$ cat src/rtl/uart_host_link.sv
// Host link between the byte-level UART cores and the CPU: boot-time program
// loader (SYNC, size header, program words, ACK) and run-time stdin/stdout FIFOs.
module uart_host_link #(
   parameter int unsigned ADDR_WIDTH = 15,
   parameter int unsigned WORD_BYTES = 4,
   parameter int unsigned SIZE_BYTES = 4,
   parameter int unsigned ADDR_STEP  = 4,
   parameter logic [7:0]  SYNC_BYTE  = 8'h99,
   parameter logic [7:0]  ACK_BYTE   = 8'hAA,
   parameter int unsigned FIFO_DEPTH = 16
) (
   input  logic                    clk,
   input  logic                    reset_n,
   input  logic                    boot_start,
   output logic                    boot_busy,
   output logic                    boot_done,
   input  logic [7:0]              rx_data,
   input  logic                    rx_valid,
   output logic [7:0]              tx_data,
   output logic                    tx_start,
   input  logic                    tx_busy,
   output logic                    prog_we,
   output logic [ADDR_WIDTH-1:0]   prog_addr,
   output logic [8*WORD_BYTES-1:0] prog_wdata,
   output logic [7:0]              stdin_data,
   output logic                    stdin_valid,
   input  logic                    stdin_ready,
   output logic                    stdin_overflow,
   input  logic [7:0]              stdout_data,
   input  logic                    stdout_valid,
   output logic                    stdout_ready
);

   localparam int unsigned WORD_W = 8 * WORD_BYTES;
   localparam int unsigned SIZE_W = 8 * SIZE_BYTES;
   localparam int unsigned WIDX_W = (WORD_BYTES > 1) ? $clog2(WORD_BYTES) : 1;
   localparam int unsigned SIDX_W = (SIZE_BYTES > 1) ? $clog2(SIZE_BYTES) : 1;
   localparam int unsigned PW     = $clog2(FIFO_DEPTH);
   localparam int unsigned PTR_W  = PW + 1;

   typedef enum logic [2:0] {
      S_IDLE, S_SEND_SYNC, S_RX_SIZE, S_RX_PROG, S_SEND_ACK, S_RUN
   } state_t;

   state_t                r_state, w_state_nxt;
   logic [SIDX_W-1:0]     r_size_idx;
   logic [SIZE_W-1:0]     r_size, r_remaining;
   logic [WIDX_W-1:0]     r_word_idx;
   logic [WORD_W-1:0]     r_word;
   logic [ADDR_WIDTH-1:0] r_next_addr, r_prog_addr;
   logic [WORD_W-1:0]     r_prog_wdata;
   logic                  r_prog_we, r_tx_start, r_overflow;
   logic [7:0]            r_tx_data;
   logic [7:0]            r_rxf_mem [FIFO_DEPTH];
   logic [7:0]            r_txf_mem [FIFO_DEPTH];
   logic [PTR_W-1:0]      r_rxf_wr, r_rxf_rd, r_txf_wr, r_txf_rd;

   logic              w_tx_idle, w_size_last, w_prog_byte, w_prog_last, w_word_last;
   logic [SIZE_W-1:0] w_size_cur;
   logic [WORD_W-1:0] w_word_cur;
   logic              w_rxf_empty, w_rxf_full, w_rxf_req, w_rxf_pop, w_rxf_push;
   logic              w_txf_empty, w_txf_full, w_txf_push, w_txf_fire, w_txf_pop;
   logic [7:0]        w_txf_head;

   assign w_tx_idle   = !tx_busy && !r_tx_start;
   assign w_size_cur  = r_size | (SIZE_W'(rx_data) << {r_size_idx, 3'b000});
   assign w_size_last = (r_state == S_RX_SIZE) && rx_valid &&
                        (r_size_idx == SIDX_W'(SIZE_BYTES - 1));
   assign w_prog_byte = (r_state == S_RX_PROG) && rx_valid;
   assign w_prog_last = (r_remaining == SIZE_W'(1));
   assign w_word_last = (r_word_idx == WIDX_W'(WORD_BYTES - 1));
   assign w_word_cur  = r_word | (WORD_W'(rx_data) << {r_word_idx, 3'b000});

   // Boot sequencer state register
   always_ff @(posedge clk or negedge reset_n) begin
      if (!reset_n) r_state <= S_IDLE;
      else          r_state <= w_state_nxt;
   end

   always_comb begin
      w_state_nxt = r_state;
      case (r_state)
         S_IDLE:      if (boot_start) w_state_nxt = S_SEND_SYNC;
         S_SEND_SYNC: if (w_tx_idle)  w_state_nxt = S_RX_SIZE;
         S_RX_SIZE:   if (w_size_last)
                         w_state_nxt = (w_size_cur == '0) ? S_SEND_ACK : S_RX_PROG;
         S_RX_PROG:   if (w_prog_byte && w_prog_last) w_state_nxt = S_SEND_ACK;
         S_SEND_ACK:  if (w_tx_idle)  w_state_nxt = S_RUN;
         S_RUN:       w_state_nxt = S_RUN;
         default:     w_state_nxt = S_IDLE;
      endcase
   end

   // Size header capture and program word packing
   always_ff @(posedge clk or negedge reset_n) begin
      if (!reset_n) begin
         r_size_idx <= '0; r_size <= '0; r_remaining <= '0;
         r_word_idx <= '0; r_word <= '0; r_next_addr <= '0;
         r_prog_we <= 1'b0; r_prog_addr <= '0; r_prog_wdata <= '0;
      end else begin
         r_prog_we <= 1'b0;
         if (r_state == S_IDLE && boot_start) begin
            r_size_idx <= '0; r_size <= '0;
            r_word_idx <= '0; r_word <= '0; r_next_addr <= '0;
         end
         if (r_state == S_RX_SIZE && rx_valid) begin
            r_size_idx  <= r_size_idx + SIDX_W'(1);
            r_size      <= w_size_cur;
            r_remaining <= w_size_cur;
         end
         if (w_prog_byte) begin
            r_remaining <= r_remaining - SIZE_W'(1);
            if (w_word_last || w_prog_last) begin
               r_prog_we    <= 1'b1;
               r_prog_wdata <= w_word_cur;
               r_prog_addr  <= r_next_addr;
               r_next_addr  <= r_next_addr + ADDR_WIDTH'(ADDR_STEP);
               r_word       <= '0;
               r_word_idx   <= '0;
            end else begin
               r_word     <= w_word_cur;
               r_word_idx <= r_word_idx + WIDX_W'(1);
            end
         end
      end
   end

   // RX FIFO: a push into a full FIFO survives only if the head pops that cycle
   assign w_rxf_empty = (r_rxf_wr == r_rxf_rd);
   assign w_rxf_full  = (r_rxf_wr[PW] != r_rxf_rd[PW]) &&
                        (r_rxf_wr[PW-1:0] == r_rxf_rd[PW-1:0]);
   assign w_rxf_req   = (r_state == S_RUN) && rx_valid;
   assign w_rxf_pop   = !w_rxf_empty && stdin_ready;
   assign w_rxf_push  = w_rxf_req && (!w_rxf_full || w_rxf_pop);

   always_ff @(posedge clk or negedge reset_n) begin
      if (!reset_n) begin
         r_rxf_wr <= '0; r_rxf_rd <= '0; r_overflow <= 1'b0;
         for (int i = 0; i < int'(FIFO_DEPTH); i++) r_rxf_mem[i] <= '0;
      end else begin
         if (w_rxf_push) begin
            r_rxf_mem[r_rxf_wr[PW-1:0]] <= rx_data;
            r_rxf_wr <= r_rxf_wr + PTR_W'(1);
         end
         if (w_rxf_pop) r_rxf_rd <= r_rxf_rd + PTR_W'(1);
         if (w_rxf_req && w_rxf_full && !w_rxf_pop) r_overflow <= 1'b1;
      end
   end

   // TX FIFO; an empty FIFO with an idle UART forwards the offered byte directly
   assign w_txf_empty = (r_txf_wr == r_txf_rd);
   assign w_txf_full  = (r_txf_wr[PW] != r_txf_rd[PW]) &&
                        (r_txf_wr[PW-1:0] == r_txf_rd[PW-1:0]);
   assign w_txf_push  = stdout_valid && stdout_ready;
   assign w_txf_fire  = (r_state == S_RUN) && w_tx_idle && (!w_txf_empty || w_txf_push);
   assign w_txf_pop   = w_txf_fire && !w_txf_empty;
   assign w_txf_head  = w_txf_empty ? stdout_data : r_txf_mem[r_txf_rd[PW-1:0]];

   always_ff @(posedge clk or negedge reset_n) begin
      if (!reset_n) begin
         r_txf_wr <= '0; r_txf_rd <= '0;
         for (int i = 0; i < int'(FIFO_DEPTH); i++) r_txf_mem[i] <= '0;
      end else begin
         if (w_txf_push && !(w_txf_fire && w_txf_empty)) begin
            r_txf_mem[r_txf_wr[PW-1:0]] <= stdout_data;
            r_txf_wr <= r_txf_wr + PTR_W'(1);
         end
         if (w_txf_pop) r_txf_rd <= r_txf_rd + PTR_W'(1);
      end
   end

   // UART transmit request mux: SYNC, ACK, then stdout stream
   always_ff @(posedge clk or negedge reset_n) begin
      if (!reset_n) begin
         r_tx_start <= 1'b0; r_tx_data <= '0;
      end else begin
         r_tx_start <= 1'b0;
         if (r_state == S_SEND_SYNC && w_tx_idle) begin
            r_tx_start <= 1'b1; r_tx_data <= SYNC_BYTE;
         end else if (r_state == S_SEND_ACK && w_tx_idle) begin
            r_tx_start <= 1'b1; r_tx_data <= ACK_BYTE;
         end else if (w_txf_fire) begin
            r_tx_start <= 1'b1; r_tx_data <= w_txf_head;
         end
      end
   end

   assign boot_busy      = (r_state == S_SEND_SYNC) || (r_state == S_RX_SIZE) ||
                           (r_state == S_RX_PROG)   || (r_state == S_SEND_ACK);
   assign boot_done      = (r_state == S_RUN);
   assign tx_start       = r_tx_start;
   assign tx_data        = r_tx_data;
   assign prog_we        = r_prog_we;
   assign prog_addr      = r_prog_addr;
   assign prog_wdata     = r_prog_wdata;
   assign stdin_data     = r_rxf_mem[r_rxf_rd[PW-1:0]];
   assign stdin_valid    = !w_rxf_empty;
   assign stdin_overflow = r_overflow;
   assign stdout_ready   = (r_state == S_RUN) && !w_txf_full;

endmodule

$ cat config.mk
export PLATFORM = asap7
export DESIGN_NAME = uart_host_link
export DESIGN_NICKNAME = d
export VERILOG_FILES = /design/src/rtl/uart_host_link.sv
export SDC_FILE = /design/constraint.sdc
export NUM_CORES = 1
export LEC_CHECK = 0
export ABC_AREA = 1
export BUFFER_PORTS_ARGS = -buffer_cell BUFx2_ASAP7_75t_R
export CAP_MARGIN = 10
export CORE_MARGIN = 1.2
export CORE_UTILIZATION = 40
export CORNER = TC
export CTS_CLUSTER_SIZE = 30
export DETAILED_ROUTE_END_ITERATION = 16
export GPL_ROUTABILITY_DRIVEN = 0
export HOLD_SLACK_MARGIN = 10.0
export SLEW_MARGIN = 5
export SYNTH_ARGS = -nofsm -noshare
export SYNTH_HDL_FRONTEND = slang
export SYNTH_SLANG_ARGS = --single-unit
$ cat constraint.sdc
# times in ps, capacitances in fF
create_clock -name clk -period 403 [get_ports clk]
set_input_delay 40.3 -clock clk [delete_from_list [all_inputs] [get_ports clk]]
set_output_delay 40.3 -clock clk [all_outputs]
set_load 5 [all_outputs]
# [Word-level counts from Yosys, hierarchy flattened]
# Index checks and enable logic that the tools add are counted.
[word_totals] out_inout_bits=70 reg_bits=452
[op_classes] n_reduce_logical=46 n_addsub=8 bitwise_logic=6 eq_ne=19 shift=2 magnitude_cmp=6 mux=41
[ops] op="$bwmux W128" n=2
[ops] op="$mux W32" n=6
[ops] op="$mux W8" n=10
[ops] op="$bmux W8 S4" n=2
[ops] op="$demux W8 S4" n=2
[ops] op="$or A32 B32 Y32" n=2
[ops] op="$shl A8 B5 Y32" n=2
[ops] op="$mux W15" n=3
[ops] op="$eq A32 B1 Y1 const B" n=1
[ops] op="$logic_not A32 Y1" n=1
[ops] op="$sub A32 B1 Y32 const B" n=1
[ops] op="$logic_and A1 B1 Y1" n=24
[ops] op="$add A5 B1 Y5 const B" n=4
[ops] op="$ge A5 B5 Y1 const B" n=4
[ops] op="$not A4 Y5" n=4
[ops] op="$mux W3" n=6
[ops] op="$pmux W3 S6" n=1
[ops] op="$add A15 B3 Y15 const B" n=1
[ops] op="$eq A5 B5 Y1" n=2
[ops] op="$lt A5 B1 Y1 const B" n=2
[ops] op="$eq A4 B4 Y1" n=2
[ops] op="$logic_not A1 Y1" n=8
[ops] op="$mux W2" n=4
[ops] op="$ne A2 B2 Y1 const B" n=4
[ops] op="other kinds (14)" n=30

# [Depth between registers and ports, before layout]
# Gate-level depths: netlist (run 1).
[logic_depth] ltp_word=10 mapped_depth=12

# [Worst setup path before layout (run 1)]
# OpenSTA, ideal clock, no wires.
[synth_path] path_kind="register to register" start="register r_state[2]" end="register r_rxf_mem[46] (netlist name)" stages_incl_launch_ff=12 t_required_ps=376.1 synth_period_minus_slack_ps=365.9 arrival_time_ps=339.0 setup_time_ps=26.9 path_slack_ps=37.1 cell_sequence="DFFASRHQNx1 -> INVx2 -> NAND2x2 -> NOR2x2 -> NAND2x1 -> AOI21x1 -> BUFx3 -> AND3x1 -> BUFx3 -> BUFx3 -> NAND2x1 -> OAI21x1"
[synth_via] elab_chain_len=3
[synth_lines] element="start: declaration" line="45" text="state_t r_state, w_state_nxt;"
[synth_lines] element="start signal: assignment" line="77" text="else r_state <= w_state_nxt;"
[synth_lines] element="$eq A3 B3 Y1"
[synth_lines] element="via boot_done" line="16" text="output logic boot_done,"
[synth_lines] element="$logic_and A1 B1 Y1" line="132" text="assign w_rxf_req = (r_state == S_RUN) && rx_valid;"
[synth_lines] element="$logic_and A1 B1 Y1" line="134" text="assign w_rxf_push = w_rxf_req && (!w_rxf_full || w_rxf_pop);"
[synth_lines] element="end signal: indexed assignment" line="142" text="r_rxf_mem[r_rxf_wr[PW-1:0]] <= rx_data;"
[synth_lines] element="end: declaration" line="54" text="logic [7:0] r_rxf_mem [FIFO_DEPTH];"
# The timed path passes the listed nets, and every way through them passes these cells.
# A chain may end at the register's enable or synchronous reset.

# [Worst setup path in the final report (run 1)]
[layout_path] start="register r_rxf_rd[0]" end="output port stdin_data[4]"
[layout_via] elab_chain_len=4
[layout_lines] element="start: declaration" line="56" text="logic [PTR_W-1:0] r_rxf_wr, r_rxf_rd, r_txf_wr, r_txf_rd;"
[layout_lines] element="start signal: assignment" line="145" text="if (w_rxf_pop) r_rxf_rd <= r_rxf_rd + PTR_W'(1);"
[layout_lines] element="$not A4 Y5 (implied by the code)" line="196" text="assign stdin_data = r_rxf_mem[r_rxf_rd[PW-1:0]];"
[layout_lines] element="$bmux W8 S4" line="196"
[layout_lines] element="$mux W8 (implied by the code) (2 in series)" line="196"
[layout_lines] element="end: declaration" line="25" text="output logic [7:0] stdin_data,"
# No other way between the ends. The select of a mux whose other input is x is not followed.

==> results.md, run 1 <==
* Run status: complete, but fails checks
* Violated checks: setup timing
* Minimum setup slack among reg-to-reg paths at 17 ps
* Worst hold path type: in -> reg
* Initial cell density of the core at 0.405
* Upper clock frequency limit at 2400 MHz
* Post-route insts no fill at 3706
* DRC violations left at 0
* Antenna Cells at 0
* Avg Vias per Cell at 7.42
* Global route total overflow at 0
* Area growth syn-to-layout at 11.6%
* Setup-violating endpoint count in the final report at 8
* Least-Margin Pin Slew at 217 ps
* Place WS at 2.13 ps
* Setup Crit Path Kind: reg -> out
* Relative contribution of sequential cells to total power at 0.291
* Rows at 116
* Total count of hold-check failures in the final report at 0
* Synthesized cell area at 400 um2
* CTS tree: built
* Instance count of the mapped netlist at 2870
* Endpoint with the worst hold slack: stdin_overflow
* Element type at the critical path end: output pin
* Proportion of synthesized chip area in sequential cells at 0.428
* Instance count after placement with tap cells included at 3604
* Origin of the critical flop-to-flop path: r_txf_rd[2]
* Routed wire length on M4 at 810 um
* Relative contribution of combinational cells to total power at 0.527
* Clock Skew at 11.6 ps
* Wire length after detailed routing at 9.29 mm
* Fin. max-slew vios at 0
* Async set-reset flop share out of synthesis at 1.00
* IR drop worst, VDD at 5730 uV
* Required arrival time at the worst endpoint at 363 ps
* Most frequently used flop master after synthesis: DFFASRHQNx1_ASAP7_75t_R
* Cell area power density at 13200 nW/um2
* Die Span Y at 34.0 um
* WHS at 16.9 ps
* Cells on Worst Hold Path at 6
* All-Layer GR Usage at 0.0948
* Via count of the routed design at 27500
* Clock share of power at 0.182
* Clock Pin Slew Worst Setup and Hold Paths at 16 ps
* Placed wire-length estimate after detailed placement at 6.19 mm
* Vias in the first global route at 23700
* Top library cells by usage in the layout, fill and taps aside: 452 x DFFASRHQNx1_ASAP7_75t_R, 452 x TIEHIx1_ASAP7_75t_R, 375 x NAND2x1_ASAP7_75t_R
* Clock buffers created by TritonCTS at 28
* Max-cap viol count at 0
* Maximum count of clock buffers along a single path at 3
* Clk Tree Root Cell: BUFx8_ASAP7_75t_R
* Setup slack after layout at -14.5 ps
* Data arrival time of the critical path at 377 ps
* Number of I/O port buffers at 92
* Flop and latch count out of synthesis at 452
* Min-delay src: stdin_ready
* CTS H-tree lvls at 1
* Reported net switching power at 0.00266 W
* Reported leakage power at 323 nW
* Netlist cell types at 42
* Number of detailed-routing iterations run before antenna repair at 6
* Sinks on the clock net at 452
* Routed length on M3 at 4.51 mm
* Mean post-synth cell area at 0.139 um2
* Ratio of cells with drive above 1 in the final layout at 0.148
* WL/cell at 2.51 um
* Placeable Area at 989 um2
* Final ANT Viol Nets at 0
* Largest net degree at the start of global routing at 77
* Warnings, synthesis at 1
* Final sum of negative setup slack at -88.6 ps
* Global-route wire length before repair at 14.0 mm
* M2 routed wirelength after detailed routing at 3.80 mm
* R2r worst-path depth at 10
* Critical path launch point type: flip-flop
* RSZ-0062 raised after global routing: yes
* Slew margin rel. at 0.322
* Violation count after the first detailed-route iteration at 550
* I/O pin cnt at 93
* Overall die width at 34.0 um
* Skew-Pair Late Insertion Delay at 103 ps
* Number of nets in the layout at 3417
* CP Max Fanout at 4
* Total Die Area at 1160 um2
* Internal power at 0.00322 W
* Proportion of total power due to net switching at 0.452
* Worst R2R End: r_txf_mem[22]
* Time the final worst path needs with I/O delays and setup at 417 ps
* Crit share post-route at 1.04
==> registers in the layout, summed over array words and instances, names as in the netlist, 5 cells and up <==
signal,flops
r_word,32
r_size,32
r_txf_wr,5
r_next_addr,15
r_txf_mem,128
r_rxf_rd,5
r_rxf_wr,5
r_rxf_mem,128
tx_data,8
prog_wdata,32
r_txf_rd,5
prog_addr,15
r_remaining,32
==> power by group through the flow <==
| stage | logic, W | registers [W] | clock network (W) |
|---|---|---|---|
| 2_1_floorplan | 0.00250 | 0.00171 | 0 |
| 3_3_place_gp | 0.00298 | 0.00174 | 0 |
| 3_5_place_dp | 0.00299 | 0.00175 | 0 |
| 4_1_cts | 0.00311 | 0.00172 | 0.00108 |
| 5_1_grt | 0.00325 | 0.00173 | 0.00112 |
| 6_report | 0.00310 | 0.00171 | 0.00107 |
==> routing by layer <==
layer  vias to the layer above  part of all wire  GRT usage
M3                        1437              0.49      0.189
M2                       16000              0.41      0.249
M7                           -                 0          0
M4                         137             0.087     0.0147
M5                           0             0.018     0.0105
M1                        9924                 -          -
M6                           0                 0          0
==> logic make-up after synthesis <==
| family | Yosys count | synth area share |
|---|---|---|
| simple gates | 934 | 0.244 |
| compound gates | 850 | 0.225 |
| buf+inv | 598 | 0.0883 |
| flops | 452 | 0.428 |
| xor+xnor | 35 | 0.0142 |
| other cells | 1 | 0.000109 |
==> how the worst max path moves through the flow <==
stage / from / depth (start not counted) / end
final: r_rxf_rd[0] / 10 / stdin_data[4]
after global routing: r_rxf_rd[0] / 10 / stdin_data[4]
after CTS: r_rxf_rd[0] / 10 / stdin_data[4]
after detailed placement: r_remaining[10] / 10 / r_next_addr[2]
after global placement: r_remaining[10] / 10 / r_next_addr[2]
after floorplan: r_state[2] / 11 / r_rxf_mem[46]
==> repair_timing <==
action / CTS / global route
setup endpoints to repair: 8 / 59
pin swaps: 11 / 3
gates resized for setup: 49 / 2
endpoints found under the hold margin: 370 / 0
setup buffers: 12 / 2
cloned: 6 / 0
hold buffers: 32 / 0
==> metrics by stage <==
stage	power (W)	instance area (um2)	util
3_3_place_gp	0.00472	430	0.434
6_report	0.00589	447	0.452
3_5_place_dp	0.00473	430	0.434
2_1_floorplan	0.00421	420	-
5_1_grt	0.00610	447	0.452
4_1_cts	0.00591	447	0.451
==> worst max-delay path, stage by stage, from the launching register on <==
cell and delay, ps:
DFFASRHQNx1_ASAP7_75t_R 62, BUFx3_ASAP7_75t_R 26, INVx4_ASAP7_75t_R 10, NOR2x2_ASAP7_75t_R 16
BUFx6f_ASAP7_75t_R 22, BUFx6f_ASAP7_75t_R 19, AO32x1_ASAP7_75t_R 30, OR3x1_ASAP7_75t_R 29
NAND2x1_ASAP7_75t_R 15, AOI21x1_ASAP7_75t_R 14, BUFx3_ASAP7_75t_R 27
==> Yosys cell counts, drive strengths merged, types with 35 or more instances <==
cell type,n,area share
AND2,53,0.012
NOR2,180,0.040
AND3,81,0.018
AOI21,108,0.031
OAI21,231,0.067
NAND3,188,0.077
NAND2,383,0.085
AO21,355,0.078
OA21,48,0.012
BUF,226,0.047
DFFASRHQN,452,0.43
INV,372,0.041
AO22,35,0.011
==> area by class of cell <==
class,count,area (um2)
clock buffers,42,10.9
clock inverters,9,0.787
fillers,5132,542
inverters,372,16.6
multi-input cells,1819,194
flip-flops and latches,452,171
well taps,291,8.49
tie cells,452,19.8
repair buffers,269,25.2
No activity file was read; power rests on OpenSTA's default activity.
==> inputs of run 2 (changes only) <==
CTS_BUF_LIST = BUFx8_ASAP7_75t_R   (was unset)
==> results.md, run 2 (synthesized netlist as in run 1, its figures left out) <==
* Total count of hold-check failures in the final report at 0 (unchanged)
* Final ANT Viol Nets at 0 (unchanged)
* Clock buffers created by TritonCTS at 59 (+110%)
* Die Span Y at 34.0 um (unchanged)
* DRC violations left at 0 (unchanged)
* Sinks on the clock net at 452 (unchanged)
* Slew margin rel. at 0.249 (-0.0727)
* Upper clock frequency limit at 2430 MHz (+1.3%)
* Avg Vias per Cell at 7.40 (-0.30%)
* Cell family with most CP delay: buffers and inverters
* Buf/Inv on CP at 5 (unchanged)
* Number of nets in the layout at 3433 (+0.47%)
* M2 routed wirelength after detailed routing at 3.79 mm (-0.11%)
* Crit share post-route at 1.02 (-0.0134)
* CTS H-tree lvls at 2 (+1)
* Global route total overflow at 0 (unchanged)
* Skew-Pair Late Insertion Delay at 95 ps (-8 ps)
* Cell area power density at 13200 nW/um2 (+0.32%)
* Antenna Cells at 0 (unchanged)
* Setup Crit Path Kind: reg -> out
* Data arrival time of the critical path at 372 ps (-5 ps)
* RSZ-0062 raised after global routing: yes
* Cell with the biggest individual delay on the critical path: DFFASRHQNx1_ASAP7_75t_R
* Ratio of cells with drive above 1 in the final layout at 0.151 (+0.00272)
* I/O pin cnt at 93 (unchanged)
* Critical path launch point type: flip-flop
* Via count of the routed design at 27700 (+0.72%)
* Most frequent cell on the critical path: BUFx3_ASAP7_75t_R
* Wire length after detailed routing at 9.34 mm (+0.58%)
* Maximum count of clock buffers along a single path at 3 (unchanged)
* Global-route wire length before repair at 14.1 mm (+0.61%)
* WHS at 15.1 ps (-1.74 ps)
* Final Total Pwr at 0.00592 W (+0.52%)
* Reported leakage power at 322 nW (-0.48%)
* Number of detailed-routing iterations run before antenna repair at 4 (-2)
* Fin. max-slew vios at 0 (unchanged)
* Top library cells by usage in the layout, fill and taps aside: 452 x DFFASRHQNx1_ASAP7_75t_R, 452 x TIEHIx1_ASAP7_75t_R, 381 x INVx1_ASAP7_75t_R
* CTS tree: built
* Setup slack after layout at -9.11 ps (+5.39 ps)
* Element type at the critical path end: output pin
* Violated checks: setup timing
* Time the final worst path needs with I/O delays and setup at 412 ps (-5.39 ps)
* Setup-violating endpoint count in the final report at 5 (-3)
* Routed wire length on M4 at 842 um (+4.0%)
* Clock Pin Slew Worst Setup and Hold Paths at 14 ps (-2 ps)
* Area growth syn-to-layout at 11.9%
* Clock Skew at 8.85 ps (-2.72 ps)
* Violation count after the first detailed-route iteration at 474 (-14%)
* Run status: complete, but fails checks
* Biggest regs: r_rxf_mem: 128 flops, r_txf_mem: 128 flops
* Critical path, cell by cell: BUFx3 -> INVx4 -> NOR2x2 -> INVx3 -> BUFx6f -> OA22x2 -> AO21x1 -> AND3x1 -> AOI21x1 -> BUFx3
* Largest stage delay on the critical path at 65 ps (+3 ps)
* Initial cell density of the core at 0.405 (unchanged)
* Overall die width at 34.0 um (unchanged)
* CP Max Fanout at 5 (+1)
* Least-Margin Pin Slew at 240 ps (+23.3 ps)
* Number of I/O port buffers at 92 (unchanged)
* Largest net degree at the start of global routing at 77 (unchanged)
* Vias in the first global route at 23900 (+0.93%)
* Number of inserted filler cells in the final layout at 5139 (+0.14%)
* Placed wire-length estimate after detailed placement at 6.19 mm (unchanged)
* All-Layer GR Usage at 0.0959 (+0.00112)
* Placeable Area at 989 um2 (unchanged)
* Total Die Area at 1160 um2 (unchanged)
* Clk Tree Root Cell: BUFx8_ASAP7_75t_R
* Worst hold path type: in -> async
* Required arrival time at the worst endpoint at 363 ps (about the same)
* IR drop worst, VDD at 5320 uV (-7.1%)
* WL/cell at 2.49 um (-0.44%)
* Max-cap viol count at 0 (unchanged)
* Routed length on M3 at 4.50 mm (-0.38%)
* Rows at 116 (unchanged)
==> run 2: cell count changes in the layout (fill, tap and decap cells not counted), moves of 4 or more <==
cell / previous run / this run
BUFx2_ASAP7_75t_R: 120 / 107
INVx2_ASAP7_75t_R: 7 / 13
BUFx10_ASAP7_75t_R: 8 / 4
INVx1_ASAP7_75t_R: 360 / 381
BUFx16f_ASAP7_75t_R: 26 / 0
BUFx8_ASAP7_75t_R: 10 / 74
==> run 2: worst reg2reg max path: stages, from the launching register on <==
cell                     delay [ps]
DFFASRHQNx1_ASAP7_75t_R          65
BUFx6f_ASAP7_75t_R               27
BUFx3_ASAP7_75t_R                20
XNOR2x2_ASAP7_75t_R              28
AND4x1_ASAP7_75t_R               41
AOI21x1_ASAP7_75t_R              39
AND2x2_ASAP7_75t_R               38
BUFx10_ASAP7_75t_R               34
AO21x1_ASAP7_75t_R               59
NAND2x1_ASAP7_75t_R              11
==> run 2: timing repair <==
item                       in CTS  in global routing
hold buffers                   21                  0
setup buffers                  10                  2
gates cloned                    3                  0
gates resized for setup        37                  0
hold endpoints to repair      152                  0
setup endpoints to repair       8                 37
pin swaps                       5                  1
==> run 2: path summary, 6_finish.rpt <==
check	from	end	slack, ps	depth (start not counted)
max	r_rxf_rd[0]	stdin_data[0]	-9	10
min	reset_n	r_txf_mem[75]	15	4
max reg2reg	r_rxf_rd[0]	r_rxf_mem[34]	19	9
min reg2reg	r_txf_mem[4]	r_txf_mem[4]	56	1
max in group asynchronous	reset_n	prog_addr[11]	200	5
min in group clk	boot_start	r_state[1]	19	5
==> run 2: per-layer routing <==
layer | track usage | share of wire | vias to the layer above
M1 | - | - | 9980
M2 | 0.248 | 0.41 | 16000
M3 | 0.188 | 0.48 | 1520
M4 | 0.0187 | 0.090 | 179
M5 | 0.0158 | 0.022 | 0
M6 | 0 | 0 | 0
M7 | 0 | 0 | -
==> run 2: metrics by stage <==
step / cell area, um2 / TNS, ps / util / setup slack, ps / instances
5_1_grt: 448 / -147 / 0.453 / -23.4 / 3744
3_5_place_dp: 430 / 0 / 0.434 / 2.13 / 3604
4_1_cts: 448 / -49.8 / 0.452 / -12.2 / 3742
3_3_place_gp: 430 / 0 / 0.434 / 7.00 / 3604
2_1_floorplan: 420 / 0 / - / 37.1 / 3321
6_report: 448 / -28.2 / 0.453 / -9.11 / 3744
==> run 2: where the power goes <==
| part | switching [W] | internal (W) | leakage (nW) |
|---|---|---|---|
| registers | 0.000203 | 0.00151 | 75.8 |
| logic | 0.00196 | 0.00111 | 227 |
| clock network | 0.000505 | 0.000626 | 18.7 |
| total | 0.00267 | 0.00325 | 322 |
==> run 2: area by class of cell <==
class | count | area [um2] | share of cell area
Multi-Input combinational cell | 1819 | 194 | 0.433
Tie cell | 452 | 19.8 | 0.0441
Tap cell | 291 | 8.49 | 0.0189
Clock inverter | 31 | 1.60 | 0.00358
Sequential cell | 452 | 171 | 0.383
Clock buffer | 73 | 12.8 | 0.0285
Timing Repair Buffer | 254 | 23.5 | 0.0526
Inverter | 372 | 16.6 | 0.0371
==> inputs of run 3 (changes only) <==
CELL_PAD_IN_SITES_DETAIL_PLACEMENT = 0   (was unset)
CELL_PAD_IN_SITES_GLOBAL_PLACEMENT = 1   (was unset)
PLACE_DENSITY_LB_ADDON = 0.1   (was unset)
==> results.md, run 3 (synthesized netlist as in run 1, its figures left out) <==
* Buf/Inv on CP at 3 (-2)
* Reported leakage power at 323 nW (+0.53%)
* Biggest regs: r_rxf_mem: 128 flops, r_txf_mem: 128 flops
* Slew margin rel. at 0.411 (+0.162)
* Max-cap viol count at 0 (unchanged)
* Setup-violating endpoint count in the final report at 7 (+2)
* Fin. max-slew vios at 0 (unchanged)
* Cells on Worst Hold Path at 5
* Setup slack after layout at -8.40 ps (+0.712 ps)
* M3 global-route usage at 0.212 (+0.0245)
* Least-Margin Pin Slew at 188 ps (-51.9 ps)
* Instance count after placement with tap cells included at 3590 (-0.39%)
* Violation count after the first detailed-route iteration at 574 (+21%)
* GR M2 Demand/Resource at 0.257 (+0.00909)
* Initial cell density of the core at 0.405 (unchanged)
* Post-route insts no fill at 3749 (+0.13%)
* I/O pin cnt at 93 (unchanged)
* Cell family with most CP delay: compound AO/OA/AOI/OAI gates
* Total count of hold-check failures in the final report at 0 (unchanged)
* Gr busiest metal: M2
* Number of I/O port buffers at 92 (unchanged)
* All-Layer GR Usage at 0.104 (+0.00810)
* IR drop worst, VDD at 6230 uV (+17%)
* RSZ-0062 raised after global routing: yes
* Data arrival time of the critical path at 371 ps (about the same)
* Cell area power density at 13500 nW/um2 (+1.9%)
* Final ANT Viol Nets at 0 (unchanged)
* Via count of the routed design at 27900 (+0.81%)
* Largest net degree at the start of global routing at 83 (+7.8%)
* Clock Skew at 7.06 ps (-1.79 ps)
* Number of nets in the layout at 3431 (-0.058%)
* Clock buffers created by TritonCTS at 59 (unchanged)
* CTS tree: built
* Fraction of the core area covered by cells at the end of the flow at 0.454 (+0.00152)
* Largest stage delay on the critical path at 60 ps (-5 ps)
* Clock Pin Slew Worst Setup and Hold Paths at 15 ps (about the same)
* Logic depth of the worst path, buffers included at 9 (-1)
* Rows at 116 (unchanged)
* Area growth syn-to-layout at 12.2%
* Wire length after detailed routing at 10.2 mm (+8.8%)
* CP Max Fanout at 19 (+14)
* Top library cells by usage in the layout, fill and taps aside: 452 x DFFASRHQNx1_ASAP7_75t_R, 452 x TIEHIx1_ASAP7_75t_R, 378 x INVx1_ASAP7_75t_R
* Avg Vias per Cell at 7.45 (+0.68%)
* Total Die Area at 1160 um2 (unchanged)
* Sinks on the clock net at 452 (unchanged)
* Global-route wire length before repair at 15.1 mm (+7.1%)
* Global route total overflow at 0 (unchanged)
* Die Span Y at 34.0 um (unchanged)
* Setup Crit Path Kind: reg -> out
* Clk Tree Root Cell: BUFx8_ASAP7_75t_R
* DRC violations left at 0 (unchanged)
* R2r worst-path depth at 11 (+2)
* Element type at the critical path end: output pin
* Run status: complete, but fails checks
* Maximum count of clock buffers along a single path at 3 (unchanged)
* Upper clock frequency limit at 2430 MHz (+0.17%)
* Placeable Area at 989 um2 (unchanged)
* Critical path, cell by cell: BUFx6f -> BUFx10 -> AO21x1 -> AO21x1 -> OA21x2 -> AOI21x1 -> OAI21x1 -> NAND2x1 -> BUFx3
* Required arrival time at the worst endpoint at 363 ps (about the same)
* Number of inserted filler cells in the final layout at 5224 (+1.7%)
* Worst hold path type: in -> reg
* Antenna Cells at 0 (unchanged)
* Number of detailed-routing iterations run before antenna repair at 4 (unchanged)
* Violated checks: setup timing
* Vias in the first global route at 25100 (+5.0%)
* Time the final worst path needs with I/O delays and setup at 411 ps (-0.712 ps)
* M4 layer usage reported by global route at 0.0203 (+0.00165)
* CTS H-tree lvls at 2 (unchanged)
* Most frequent cell on the critical path: AO21x1_ASAP7_75t_R
* Skew-Pair Late Insertion Delay at 96 ps (about the same)
* WL/cell at 2.71 um (+8.7%)
* Ratio of cells with drive above 1 in the final layout at 0.153 (+0.00238)
* Cell with the biggest individual delay on the critical path: DFFASRHQNx1_ASAP7_75t_R
* Overall die width at 34.0 um (unchanged)
* Crit share post-route at 1.02 (-0.00177)
* Placed wire-length estimate after detailed placement at 6.57 mm (+6.1%)
* Critical path launch point type: flip-flop
[run 3: final timing paths]
| kind | from | to | slack [ps] |
|---|---|---|---|
| setup / recovery | r_rxf_rd[0] | stdin_data[5] | -8 |
| hold / removal | rx_valid | r_remaining[26] | 20 |
| setup reg to reg | r_remaining[12] | r_word[30] | 9 |
| hold reg to reg | r_rxf_mem[75] | r_rxf_mem[75] | 56 |
| max in group asynchronous | reset_n | r_txf_mem[116] | 307 |
| min in group asynchronous | reset_n | r_txf_mem[106] | 24 |
[run 3: timing repair]
action / in CTS / in global routing
hold buffers: 27 / 0
cloned: 3 / 0
pin swaps: 9 / 2
endpoints found under the setup margin: 8 / 43
setup buffers: 10 / 8
hold endpoints to repair: 125 / 0
[run 3: cell type report]
type	instances	area [um2]	area share
Clock buffer	83	14.5	0.0323
Clock inverter	28	1.50	0.00334
Sequential cell	452	171	0.381
Tap cell	291	8.49	0.0189
Timing Repair Buffer	251	23.3	0.0519
Tie cell	452	19.8	0.0440
Timing Repair inverter	1	0.0583	0.000130
Multi-Input combinational cell	1819	194	0.431
Inverter	372	16.6	0.0370
[run 3: report_power, final]
part / internal [W] / switching [W]
combinational: 0.00111 / 0.00199
clock: 0.000707 / 0.000522
sequential: 0.00151 / 0.000211
[run 3: layer usage]
| metal | share of wire | up-vias | wire (um) |
|---|---|---|---|
| M1 | - | 9980 | - |
| M2 | 0.41 | 16400 | 4150 |
| M3 | 0.49 | 1410 | 4990 |
| M4 | 0.079 | 161 | 799 |
| M5 | 0.023 | 0 | 230 |
| M6 | 0 | 0 | 0 |
| M7 | 0 | - | 0 |
[run 3: worst reg2reg max path, stage delays in order (launching register included)]
cell and delay, ps:
DFFASRHQNx1_ASAP7_75t_R 66, NAND2x1_ASAP7_75t_R 29, NOR2x1_ASAP7_75t_R 28, NAND2x1_ASAP7_75t_R 27
NOR2x1_ASAP7_75t_R 24, NAND2x1_ASAP7_75t_R 28, OAI21x1_ASAP7_75t_R 23, BUFx6f_ASAP7_75t_R 33
NOR2x1_ASAP7_75t_R 43, BUFx6f_ASAP7_75t_R 30, AO21x1_ASAP7_75t_R 25, AND2x2_ASAP7_75t_R 20
[run 3: stage by stage]
| stage | TNS (ps) | setup slack [ps] | hold WS, ps | power [W] | cell area [um2] |
|---|---|---|---|---|---|
| after floorplan | 0 | 37.1 | 19.1 | 0.00421 | 420 |
| after global placement | 0 | 10.9 | 55.7 | 0.00474 | 428 |
| after detailed placement | 0 | 6.87 | 55.4 | 0.00476 | 428 |
| after CTS | -83.9 | -13.3 | 11.0 | 0.00607 | 449 |
| after global routing | -174 | -25.3 | 12.6 | 0.00628 | 449 |
| final | -40.0 | -8.40 | 20.3 | 0.00605 | 449 |
